--- src/rtl/clk_div_gen.sv ---
// Programmable clock divider / enable generator.
// Produces a registered divided clock plus single-cycle rise/fall strobes.
// The divisor can be reprogrammed at any time. A new divisor only takes effect
// on a period boundary, or while idle, so clk_out never glitches.
// Start/stop is graceful: dropping en lets the current period finish.
module clk_div_gen #(
   parameter int CNT_W     = 16,
   parameter int DIV_RESET = 4
) (
   input  logic             clk,
   input  logic             rst,
   input  logic             en,
   input  logic             div_load,
   input  logic [CNT_W-1:0] div_val,
   output logic             div_ack,
   output logic             div_err,
   output logic [CNT_W-1:0] div_cur,
   output logic             clk_out,
   output logic             rise_tick,
   output logic             fall_tick,
   output logic             running,
   output logic [7:0]       period_cnt
);

   localparam logic [CNT_W-1:0] DIV_INIT = CNT_W'(DIV_RESET);
   localparam logic [CNT_W-1:0] DIV_MIN  = CNT_W'(2);

   typedef enum logic [1:0] {
      S_IDLE,
      S_RUN,
      S_DRAIN
   } state_t;

   state_t           state, state_nxt;
   logic [CNT_W-1:0] cnt, cnt_nxt;
   logic [CNT_W-1:0] pending, pending_nxt;
   logic             pend, pend_nxt;
   logic [CNT_W-1:0] div_cur_nxt;
   logic             clk_out_nxt;
   logic             rise_nxt, fall_nxt;
   logic             ack_nxt, err_nxt;
   logic [7:0]       period_nxt;

   // Derived phase quantities for the divisor in use.
   // The high phase gets the extra cycle of an odd divisor: N=3 gives 2 high, 1 low.
   logic [CNT_W-1:0] last_cnt;
   logic [CNT_W-1:0] high_len;
   logic [CNT_W-1:0] cnt_inc;
   logic             wrap;
   logic             apply;

   assign last_cnt = div_cur - CNT_W'(1);
   assign high_len = div_cur - (div_cur >> 1);
   assign cnt_inc  = cnt + CNT_W'(1);
   assign wrap     = (cnt == last_cnt);

   // running covers both clocking states, so it drops only after the final period.
   assign running  = (state != S_IDLE);

   // Next-state and next-output logic for the run/drain sequencer and divisor update.
   always_comb begin
      // NOTE: every signal gets a default first, so no path can leave one unassigned and infer a latch.
      state_nxt   = state;
      cnt_nxt     = cnt;
      clk_out_nxt = clk_out;
      rise_nxt    = 1'b0;
      fall_nxt    = 1'b0;
      ack_nxt     = 1'b0;
      err_nxt     = 1'b0;
      div_cur_nxt = div_cur;
      pend_nxt    = pend;
      pending_nxt = pending;
      period_nxt  = period_cnt;
      apply       = 1'b0;

      unique case (state)
         S_IDLE: begin
            clk_out_nxt = 1'b0;
            apply       = pend;
            if (en) begin
               state_nxt   = S_RUN;
               cnt_nxt     = '0;
               clk_out_nxt = 1'b1;
               rise_nxt    = 1'b1;
            end
         end

         S_RUN, S_DRAIN: begin
            if (wrap) begin
               // A period boundary is the only safe point to switch divisors.
               cnt_nxt    = '0;
               period_nxt = period_cnt + 8'd1;
               apply      = pend;
               if (en) begin
                  state_nxt   = S_RUN;
                  clk_out_nxt = 1'b1;
                  rise_nxt    = 1'b1;
               end else begin
                  state_nxt   = S_IDLE;
                  clk_out_nxt = 1'b0;
               end
            end else begin
               cnt_nxt = cnt_inc;
               if (cnt_inc == high_len) begin
                  clk_out_nxt = 1'b0;
                  fall_nxt    = 1'b1;
               end
               // Dropping en mid-period only marks the drain.
               // The period still completes with its phase intact.
               state_nxt = en ? S_RUN : S_DRAIN;
            end
         end

         default: begin
            state_nxt   = S_IDLE;
            cnt_nxt     = '0;
            clk_out_nxt = 1'b0;
         end
      endcase

      // Install the previously pending divisor.
      if (apply) begin
         div_cur_nxt = pending;
         pend_nxt    = 1'b0;
         ack_nxt     = 1'b1;
      end

      // A load on the same edge as an apply waits for the next boundary.
      // Evaluating it after the apply gives that ordering, and last-wins for repeated loads.
      if (div_load) begin
         if (div_val < DIV_MIN) begin
            err_nxt = 1'b1;
         end else begin
            pending_nxt = div_val;
            pend_nxt    = 1'b1;
         end
      end
   end

   // State and output registers; reset aborts any period at once with no trailing tick.
   always_ff @(posedge clk or negedge rst) begin
      if (!rst) begin
         state      <= S_IDLE;
         cnt        <= '0;
         clk_out    <= 1'b0;
         rise_tick  <= 1'b0;
         fall_tick  <= 1'b0;
         div_ack    <= 1'b0;
         div_err    <= 1'b0;
         div_cur    <= DIV_INIT;
         pending    <= DIV_INIT;
         pend       <= 1'b0;
         period_cnt <= 8'd0;
      end else begin
         // NOTE: non-blocking assignments so every register samples pre-edge values.
         state      <= state_nxt;
         cnt        <= cnt_nxt;
         clk_out    <= clk_out_nxt;
         rise_tick  <= rise_nxt;
         fall_tick  <= fall_nxt;
         div_ack    <= ack_nxt;
         div_err    <= err_nxt;
         div_cur    <= div_cur_nxt;
         pending    <= pending_nxt;
         pend       <= pend_nxt;
         period_cnt <= period_nxt;
      end
   end

endmodule

--- config.mk ---
export PLATFORM = asap7
export DESIGN_NAME = clk_div_gen
export DESIGN_NICKNAME = d
export VERILOG_FILES = /design/src/rtl/clk_div_gen.sv
export SDC_FILE = /design/constraint.sdc
export NUM_CORES = 1
export LEC_CHECK = 0
export BUFFER_PORTS_ARGS = -buffer_cell BUFx3_ASAP7_75t_R
export CORE_MARGIN = 1
export CORE_UTILIZATION = 30
export CORNER = TC
export DETAILED_ROUTE_END_ITERATION = 10
export SYNTH_ARGS = -nofsm -noshare
export SYNTH_HDL_FRONTEND = slang
export SYNTH_SLANG_ARGS = --single-unit
--- constraint.sdc ---
# times in ps, capacitances in fF
create_clock -name clk -period 810 [get_ports clk]
set_input_delay 40.5 -clock clk [delete_from_list [all_inputs] [get_ports clk]]
set_output_delay 40.5 -clock clk [all_outputs]
set_load 2 [all_outputs]
### Yosys cells after proc, flatten, opt, wreduce, memory -nomap -nowiden

Index checks and enable logic that the tools add are counted.

* add/subtract/negate cells: 4
* magnitude comparators: 1
* eq/ne operators: 6
* multiplexer cells: 25
* bitwise logic cells: 1
* reduce and logical (&&, ||, !) cells: 5

Operators by type and width (number)
* $eq A16 B16 Y1: 2
* $mux W16: 2
* $pmux W16 S2: 1
* $add A16 B1 Y16 const B: 1
* $lt A16 B2 Y1 const B: 1
* $sub A16 B1 Y16 const B: 1
* $sub A16 B15 Y16: 1
* $mux W1: 15
* $add A8 B1 Y8 const B: 1
* $mux W2: 3
* $pmux W1 S2: 3
* $pmux W2 S2: 1
* $reduce_and A2 Y1: 2
* $ne A3 B3 Y1 const B: 1
* $eq A2 B1 Y1 const B: 1
* $eq A2 B2 Y1 const B: 1
* $logic_not A2 Y1: 1
* $ne A2 B2 Y1 const B: 1
* $reduce_bool A2 Y1: 1
* $reduce_or A2 Y1: 1
* $not A1 Y1: 1

* flip-flop bits (word level): 64
* input bits: 20
* output and inout port bits: 30
* word-level logic and storage cells: 53

### Longest topological paths before layout

Gate-level depths: netlist of the first run.

* depth in word-level cells: 7
* gate-level depth with buffers: 11
* mapped depth without buffers: 8

### Least setup slack after synthesis of the first run

No wires, ideal clock.

* path type: register -> register
* start: register div_cur[3]
* end: register period_cnt[7]
* setup time: 26.2 ps
* data arrival time: 399.6 ps
* setup slack: 384.2 ps
* stages on the path, launching flop included: 11
* path buffers: 2
* path through: DFFASRHQNx1 > BUFx6f > AND5x2 > AND3x2 > XNOR2x2 > OR3x1 > OR4x1 > OR5x1 > BUFx3 > OR4x1 > XNOR2x1

* word-level cells in the longest chain between the ends: 3

RTL lines
* start: declaration: line 17 `output logic [CNT_W-1:0] div_cur,`
* start signal: assignment: line 163 `div_cur <= div_cur_nxt;`
* $sub A16 B1 Y16: line 52 `assign last_cnt = div_cur - CNT_W'(1);`
* $eq A16 B16 Y1: line 55 `assign wrap = (cnt == last_cnt);`
* $reduce_and A2 Y1 (no line)
* end signal: assignment: line 166 `period_cnt <= period_nxt;`
* end: declaration: line 22 `output logic [7:0] period_cnt`

No other way between the ends.
A chain may end at the register's enable or synchronous reset.

### Final worst setup path of the first run

* start: register div_cur[1]
* end: register period_cnt[7]

The elaborated chain is that of the path after synthesis.

==> impl_metrics.json, run 1 <==
{
  "status": "finished, violations left",
  "violations": "hold timing",
  "core_area_um2": 213.4,
  "post_cts_resized": 0,
  "grt_pass1_vias": 4146,
  "maxSlewViolCount": 0,
  "fmax_ghz": 2.125,
  "fin_ws_ps": 339.3,
  "die_x_um": 16.70,
  "synthToLayoutAreaGrowth_pct": 16.06,
  "wirelength_um": 1298,
  "total_power_uw": 338.3,
  "synth_cell_types": 34,
  "fin_util": 0.3526,
  "path_clk_slew_ps": 24,
  "track_usage": 0.05795,
  "avgRoutedWirePerCell_um": 1.903,
  "hold_class": "primary input to async pin",
  "synthArstFlopShare": 1.000,
  "worstReg2RegStart": "div_cur[1]",
  "nFillCells": 1034,
  "synth_sequential_area_ratio": 0.3743,
  "ys.flop_type": "DFFASRHQNx1",
  "drive_gt1_frac": 0.3449,
  "pre_cts_slack_ps": 341.9,
  "rr_worst_depth": 8,
  "period_needed_ps": 470.7,
  "p_int_uw": 204.9,
  "dp_hpwl_um": 966,
  "rsz0062_at_grt": "no",
  "vdd_drop_max_mv": 0.9970,
  "io_buffers": 49,
  "cellPowerDensity_nw_per_um2": 4497,
  "cp-start-kind": "register",
  "initial_core_util": 0.3038,
  "wl_m2_um": 536,
  "vias_per_cell": 6.559,
  "syn_area_um2": 64.82,
  "switching_power_uw": 133.4,
  "cts_sinks": 64,
  "die_area_um2": 278.9,
  "cts_tree": "built",
  "htree_levels": 3,
  "synth_area_per_cell_um2": 0.1415,
  "drv_cap": 0,
  "grt_pass1_wl_um": 2103,
  "setup_viol": 0,
  "critPathCaptureType": "register",
  "wl_m3_um": 644,
  "nets": 590,
  "p_comb_frac": 0.476,
  "finClkSkew_ps": 5.004,
  "chipHeight_um": 16.70,
  "crit_type": "register to register",
  "critPathLaunch": "div_cur[1]",
  "detail-route-antenna-nets": 0,
  "m4WireLength_um": 82,
  "synthCells": 458,
  "clk_path_buf_depth": 2,
  "tns_ps": 0,
  "clockPowerShare": 0.186,
  "ioPinCount": 50,
  "leakage_nw": 51.45,
  "switching_share": 0.3942,
  "ys_warn_count": 1,
  "clk_latency_ps": 65,
  "holdWs_ps": -5.545,
  "drt_iter0_markers": 93,
  "clock-root-buffer": "BUFx4",
  "required_ps": 855,
  "timing.rr.end": "period_cnt[7]",
  "layout_common_cells": "64 x DFFASRHQNx1, 64 x TIEHIx1, 52 x INVx1, 49 x BUFx3, 46 x XNOR2x2",
  "cts_buffers": 9,
  "drcViolationCount": 0,
  "seqPwrFrac": 0.338,
  "diodes": 0,
  "finalHoldViolations": 11,
  "gp_congestion": 0.5550,
  "fin_crit_sh": 0.5811,
  "ys_ff_latch": 64,
  "grt_max_degree": 65,
  "row_count": 54,
  "num_vias": 4473,
  "globalRouteOverflowTotal": 0,
  "crit_arrival_ps": 516,
  "firstDrtPassIters": 4,
  "worst-r2r-setup-slack_ps": 339,
  "worstMarginPinSlew_ps": 237.5,
  "worstPathMaxFanout": 12,
  "slew_headroom": 0.2577
}
## per-stage QoR
stage	std cells	instance area, µm²
2_1_floorplan	521	67.58
3_3_place_gp	649	72.43
3_5_place_dp	649	72.43
4_1_cts	681	75.16
5_1_grt	682	75.23
6_report	682	75.23
## kinds of logic (layout without fill, tap and decap cells)
kind of cell              Yosys count  count (layout)  synth area share
and+or+nand+nor                   137             137            0.2022
buffers and inverters              81             134           0.07490
DFF                                64              64            0.3743
xor gates and xnor gates           75              75            0.1885
AOI/OAI and AO/OA                 100             100            0.1595
other                               1              64         0.0006748
## worst max-delay path, cell delays in order (launching register included)
cell and delay, ps:
DFFASRHQNx1 99, AND5x2 64, AND3x2 40, XNOR2x2 38, OR3x1 31, OR4x1 46
OR5x1 69, OR4x1 49, XNOR2x1 14
## flip-flops by register name (all words and copies together) (netlist names), 2 cells and up
register / flops
cnt: 16
div_cur: 16
pending: 16
period_cnt: 8
state: 2
## cell type report
type / instances / area (µm²) / share of cell area
inverters: 52 / 2.274 / 0.03023
flip-flops and latches: 64 / 24.26 / 0.3225
well taps: 108 / 3.149 / 0.04186
multi-input cells: 312 / 35.66 / 0.4740
tie cells: 64 / 2.799 / 0.03721
clock buffers: 10 / 1.094 / 0.01453
clock inverters: 5 / 0.3937 / 0.005233
repair buffers: 67 / 5.599 / 0.07442
## per-layer routing
metal | GRT usage | vias to the layer above | part of all wire
M7 | 0 | - | 0
M6 | 0 | 0 | 0
M5 | 0.01634 | 0 | 0.025
M4 | 0.01689 | 39 | 0.063
M3 | 0.1141 | 210 | 0.50
M2 | 0.1356 | 2545 | 0.41
M1 | - | 1679 | -
## Yosys cell counts, types with 2 or more instances
master	count	area share
OR4x1	17	0.027
NAND2x1	8	0.011
XNOR2x2	46	0.11
XNOR2x1	13	0.035
OR5x1	7	0.013
AND4x1	4	0.0063
AND5x1	5	0.0090
OR2x2	12	0.016
BUFx2	15	0.017
OAI21x1	3	0.0054
NAND3x1	3	0.0074
BUFx6f	2	0.0045
AND2x2	13	0.018
AND3x1	16	0.022
OA211x2	5	0.0090
XOR2x2	16	0.040
AO22x1	3	0.0061
DFFASRHQNx1	64	0.37
AO32x1	4	0.0072
BUFx4f	5	0.0090
AOI21x1	22	0.040
INVx1	52	0.035
OA21x2	20	0.031
OR3x1	23	0.031
AO21x1	40	0.054
NOR2x1	26	0.035
BUFx3	7	0.0094
## power groups by stage
stage | Sequential [mW] | Combinational [mW] | Clock (mW)
6_report | 0.114 | 0.161 | 0.0628
5_1_grt | 0.116 | 0.168 | 0.0675
4_1_cts | 0.115 | 0.161 | 0.0641
3_5_place_dp | 0.117 | 0.159 | 0
3_3_place_gp | 0.116 | 0.158 | 0
2_1_floorplan | 0.0962 | 0.159 | 0
## how the worst max path moves through the flow
stage	endpoint
after floorplan	period_cnt[7]
after global placement	period_cnt[7]
after detailed placement	period_cnt[7]
after CTS	period_cnt[7]
after global routing	period_cnt[7]
final	period_cnt[7]
## repair_timing
action	4_1_cts	5_1_grt
setup buffers	0	0
hold buffers	17	1
setup endpoints to repair	0	0
endpoints found under the hold margin	20	7
Note: power is estimated with default switching activity, not from simulation.
==> run 2: changes to the inputs <==
Settings changed: ABC_AREA from default to 1.
Clock period 810 ps to 430 ps, I/O delays scaled along.
==> run 2 against run 1 <==
  * The run now ends clean
  * Clock skew rose by 0.53 ps
  * Highest routed layer unchanged
  * Critical path depth up 6
  * Die area increased by 26%
  * Area after synthesis up 30%
==> impl_metrics.json, run 2 <==
{
  "finalHoldViolations": 0,
  "m4WireLength_um": 102,
  "post_cts_resized": 0,
  "firstDrtPassIters": 4,
  "wl_m3_um": 798,
  "diodes": 0,
  "fin_crit_sh": 0.9487,
  "track_usage": 0.05903,
  "core_area_um2": 275.7,
  "critPathCaptureType": "register",
  "globalRouteOverflowTotal": 0,
  "hold_path_startpoint": "div_load",
  "holdWs_ps": 8.565,
  "num_vias": 5604,
  "min_to": "div_err",
  "clk_path_buf_depth": 2,
  "layout_common_cells": "98 x INVx1, 79 x BUFx3, 72 x NOR2x1, 64 x DFFASRHQNx1, 64 x TIEHIx1",
  "finClkSkew_ps": 5.534,
  "nets": 833,
  "rsz0062_at_grt": "no",
  "timing.rr.end": "clk_out",
  "htree_levels": 3,
  "tns_ps": 0,
  "status": "finished, final reports clean",
  "synth_sequential_area_ratio": 0.2874,
  "grt_pass1_vias": 5171,
  "io_buffers": 49,
  "grt_busiest_layer": "M2",
  "post-synth-top-count-cell": "INVx1",
  "synth_cell_types": 37,
  "drt_iter0_markers": 121,
  "grt_util_m4": 0.01621,
  "initial_core_util": 0.3061,
  "critPathLaunch": "div_cur[0]",
  "detail-route-antenna-nets": 0,
  "fin_util": 0.3618,
  "synthArstFlopShare": 1.000,
  "ys.flop_type": "DFFASRHQNx1",
  "synth_top_area_frac": 0.2874,
  "wirelength_um": 1638,
  "reg_top3": "cnt: 16 flops, div_cur: 16 flops, pending: 16 flops",
  "worst-r2r-setup-slack_ps": 22,
  "fin_cells": 940,
  "die_area_um2": 352.4,
  "crit_type": "register to register",
  "worstReg2RegStart": "div_cur[0]",
  "required_ps": 490,
  "ys_warn_count": 1,
  "drcViolationCount": 0,
  "synthToLayoutAreaGrowth_pct": 18.17,
  "chipHeight_um": 18.77,
  "clk_latency_ps": 65,
  "gp_congestion": 0.5579,
  "final_common_cell": "INVx1",
  "rr_worst_depth": 14,
  "synth.top_cells.by_area": "DFFASRHQNx1 29%, XOR2x2 11%, NOR2x1 7.5%",
  "row_count": 61,
  "worstMarginPinSlew_ps": 140.8,
  "whs_path_depth": 4,
  "dp_hpwl_um": 1308,
  "maxSlewViolCount": 0,
  "die_x_um": 18.77,
  "cellPowerDensity_nw_per_um2": 9792,
  "synthCells": 643,
  "cp-start-kind": "register",
  "grt_pass1_wl_um": 2629,
  "avgRoutedWirePerCell_um": 1.743,
  "vdd_drop_max_mv": 2.579,
  "cts_sinks": 64,
  "path_clk_slew_ps": 24,
  "ys_ff_latch": 64,
  "nFillCells": 1366,
  "ioPinCount": 50,
  "worstPathMaxFanout": 7,
  "wl_m2_um": 705,
  "m3_usage": 0.1169,
  "cts_buffers": 9,
  "synth_area_per_cell_um2": 0.1313,
  "drive_gt1_frac": 0.3215,
  "dpl.cell_count": 878,
  "hold_class": "primary input to register",
  "vias_per_cell": 5.962,
  "drv_cap": 0,
  "synthTopCellsByCount": "98 x INVx1, 72 x NOR2x1, 64 x DFFASRHQNx1, 57 x XOR2x2, 56 x NAND2x1",
  "fin_ws_ps": 22.07,
  "synth_area_leader_cell": "DFFASRHQNx1",
  "setup_viol": 0,
  "use_m2": 0.1436,
  "syn_area_um2": 84.40,
  "fmax_ghz": 2.451,
  "slew_headroom": 0.5599,
  "cts_tree": "built",
  "pre_cts_slack_ps": 11.62,
  "grt_max_degree": 33,
  "clock-root-buffer": "BUFx4",
  "period_needed_ps": 407.9,
  "leakage_nw": 71.13,
  "crit_arrival_ps": 467
}
==> run 2: changes by cell type after synthesis, moves of 21 or more <==
cell,before,now
NAND2x1,8,56
INVx1,52,98
NOR2x1,26,72
XOR2x2,16,57
OAI21x1,3,43
XNOR2x2,46,9
NAND3x1,3,36
OR3x1,23,2
==> run 2: critical path, stage by stage, from the launching register on <==
cell,delay (ps)
DFFASRHQNx1,88
NOR2x1,50
NAND2x1,30
AND2x2,26
OAI21x1,14
INVx1,22
OAI21x1,21
AOI21x1,28
INVx1,24
AOI21x1,19
NOR2x1,15
NOR2x1,15
NAND3x1,17
AOI21x1,16
NOR2x1,14
==> run 2: final cells by class <==
class / instances / area [µm²] / share of cell area
timing repair buffer: 124 / 10.48 / 0.1051
clock buffer: 11 / 1.327 / 0.01330
tap: 122 / 3.558 / 0.03567
inverter: 106 / 4.753 / 0.04765
sequential: 64 / 24.26 / 0.2432
clock inverter: 5 / 0.4520 / 0.004532
tie: 64 / 2.799 / 0.02807
multi-input combinational: 444 / 52.11 / 0.5224
==> run 2: worst max path at each step <==
stage                             end  slack, ps  depth (start not counted)
after floorplan           div_cur[15]         16                         16
after global placement        clk_out         14                         15
after detailed placement      clk_out         12                         15
after CTS                     clk_out          9                         15
after global routing          clk_out          2                         14
final                         clk_out         22                         14
==> run 2: kinds of logic (layout without fill, tap and decap cells) <==
kind of cell	after synthesis	after routing	share of synthesized area
AND/OR/NAND/NOR	238	238	0.3102
AO/OA/AOI/OAI	139	139	0.1797
buffers and inverters	134	246	0.09466
XOR/XNOR	67	67	0.1275
flip-flops	64	64	0.2874
other	1	64	0.0005182
==> run 2: where the power goes <==
| group | total (mW) | switching (mW) | internal [mW] |
|---|---|---|---|
| logic | 0.661 | 0.376 | 0.284 |
| registers | 0.181 | 0.0247 | 0.157 |
| clock network | 0.135 | 0.0717 | 0.0629 |
==> run 2: layer usage <==
metal,up-vias,share of wire
M7,-,0
M6,0,0
M5,0,0.019
M4,34,0.062
M3,196,0.49
M2,3056,0.43
M1,2318,-
==> run 2: through the flow <==
step                total power, mW  instance area (µm²)
global placement             0.8363                94.48
finish                       0.9766                99.74
detailed placement           0.8384                94.48
global route                  1.024                99.74
floorplan                    0.7629                87.16
CTS                          0.9791                99.25
==> run 2: what timing repair did <==
action | CTS | global route
setup buffers | 0 | 5
hold buffers | 41 | 0
setup endpoints to repair | 0 | 1
hold endpoints to repair | 53 | 0
==> run 3: changes to the inputs <==
Settings changed: ABC_AREA 1 to default, CORE_UTILIZATION 30 to 28, CTS_CLUSTER_DIAMETER from default to 8.
==> run 3 against run 2 <==
  * Critical path depth is 5 lower
  * Sequential cell count unchanged
  * Utilization fell by 1.0 points
  * Global-route usage down 0.15 points
  * Non-clock buffer count increased by 4
  * Sequential power is 2% higher
  * Critical path type unchanged
  * Critical endpoint unchanged
==> impl_metrics.json, run 3 (synthesis gave the netlist of run 1 again) <==
{
  "globalRouteOverflowTotal": 0,
  "hold_class": "primary input to register",
  "clk_latency_ps": 64,
  "crit_arrival_ps": 479,
  "cp-start-kind": "register",
  "critPathLaunch": "div_cur[0]",
  "crit_buf_inv": 1,
  "post_cts_resized": 0,
  "synthToLayoutAreaGrowth_pct": 24.43,
  "vias_per_cell": 6.368,
  "final_common_cell": "BUFx3",
  "avgRoutedWirePerCell_um": 1.831,
  "rsz0062_at_grt": "no",
  "grt_pass1_vias": 4529,
  "fin_area_um2": 80.66,
  "cp_cell_sequence": "BUFx3, OR5x1, OR2x2, OR4x1, XNOR2x1, XNOR2x2, OR4x1, OR4x1, AO32x1",
  "multiInputGateArea_um2": 35.66,
  "leakage_nw": 58.64,
  "initial_core_util": 0.2825,
  "worst-path-stages": 9,
  "endpoint": "clk_out",
  "die_x_um": 17.22,
  "clock-root-buffer": "BUFx4",
  "htree_levels": 3,
  "fin_crit_sh": 0.9800,
  "status": "finished, final reports clean",
  "firstDrtPassIters": 3,
  "grt_pass1_wl_um": 2232,
  "slew_headroom": 0.5347,
  "fin_util": 0.3516,
  "setup_viol": 0,
  "num_vias": 4757,
  "drive_gt1_frac": 0.4079,
  "fin_ws_ps": 8.615,
  "place_area_um2": 75.06,
  "vdd_drop_max_mv": 1.904,
  "crit_type": "register to register",
  "drv_cap": 0,
  "cellPowerDensity_nw_per_um2": 8537,
  "cts_tree": "built",
  "reg_top3": "cnt: 16 flops, div_cur: 16 flops, pending: 16 flops",
  "nets": 651,
  "drcViolationCount": 0,
  "core_area_um2": 229.4,
  "dp_hpwl_um": 1051,
  "crit_path_max_incr_delay_ps": 69,
  "chipHeight_um": 17.22,
  "cts_sinks": 64,
  "rr_worst_depth": 9,
  "required_ps": 488,
  "worstReg2RegStart": "div_cur[0]",
  "fmax_ghz": 2.373,
  "wirelength_um": 1368,
  "maxSlewViolCount": 0,
  "cp_slowest_cell": "DFFASRHQNx1",
  "clk_path_buf_depth": 2,
  "timing.rr.end": "clk_out",
  "layout_common_cells": "78 x BUFx3, 64 x DFFASRHQNx1, 64 x TIEHIx1, 52 x INVx1, 48 x BUFx2",
  "gp_congestion": 0.5416,
  "diodes": 0,
  "crit_family": "simple AND/OR/NAND/NOR gates",
  "pre_cts_slack_ps": -5.955,
  "cts_buffers": 9,
  "period_needed_ps": 421.4,
  "finClkSkew_ps": 5.125,
  "track_usage": 0.05756,
  "area.sequential_um2": 24.26,
  "critPathCaptureType": "register",
  "grt_max_degree": 40,
  "ioPinCount": 50,
  "die_area_um2": 296.4,
  "worstMarginPinSlew_ps": 148.9,
  "worst-r2r-setup-slack_ps": 9,
  "nFillCells": 1095,
  "whs_path_depth": 4,
  "drt_iter0_markers": 111,
  "finalHoldViolations": 0,
  "io_buffers": 49,
  "crit_path_frequent_cell": "OR4x1",
  "row_count": 56,
  "path_clk_slew_ps": 21,
  "worstPathMaxFanout": 10,
  "detail-route-antenna-nets": 0
}
## run 3: worst min-delay path by stage
stage,start,endpoint
6_report,div_load,div_err
5_1_grt,div_load,div_err
4_1_cts,div_load,div_err
3_5_place_dp,en,state[1]
3_3_place_gp,en,state[1]
2_1_floorplan,rst,div_cur[2]
## run 3: what timing repair did
action,CTS,global route
gates cloned,0,0
setup buffers,1,2
setup endpoints to repair,3,7
pin swaps,1,1
endpoints found under the hold margin,69,0
hold buffers,48,0
## run 3: final cells by class
| cell class | instances | area share |
|---|---|---|
| clock buffers | 12 | 0.01862 |
| clock inverters | 3 | 0.003435 |
| inverters | 52 | 0.02820 |
| multi-input cells | 312 | 0.4422 |
| flip-flops and latches | 64 | 0.3008 |
| well taps | 112 | 0.04049 |
| tie cells | 64 | 0.03471 |
| repair buffers | 128 | 0.1316 |
## run 3: per-layer routing
layer	up-vias	global-route usage	wire length [µm]	part of all wire
M4	39	0.01490	86	0.063
M5	0	0.01718	35	0.026
M1	1803	-	-	-
M3	238	0.1176	696	0.51
M7	-	0	0	0
M6	0	0	0	0
M2	2677	0.1308	549	0.40
## run 3: report_power, final
group          total (mW)  leakage [nW]  switching [mW]  internal, mW
sequential          0.185          10.5          0.0254         0.160
combinational       0.367          45.9           0.165         0.202
clock               0.137          2.26          0.0684        0.0682
## run 3: worst register-to-register path, delay by kind of cell, from the launching register on
family	cells	stage delay [ps]
AO/OA/AOI/OAI	1	34
flip-flops	1	69
AND/OR/NAND/NOR	5	224
buffers and inverters	1	35
XOR/XNOR	2	55
## run 3: stage by stage
step	setup TNS, ps	hold slack [ps]	std cells	power, mW
3_3_place_gp	0	42.84	681	0.5426
2_1_floorplan	0	-5.168	521	0.4801
6_report	0	2.772	747	0.6886
4_1_cts	0	0.6681	745	0.6901
5_1_grt	0	1.379	747	0.7159
3_5_place_dp	-9.994	42.34	681	0.5460
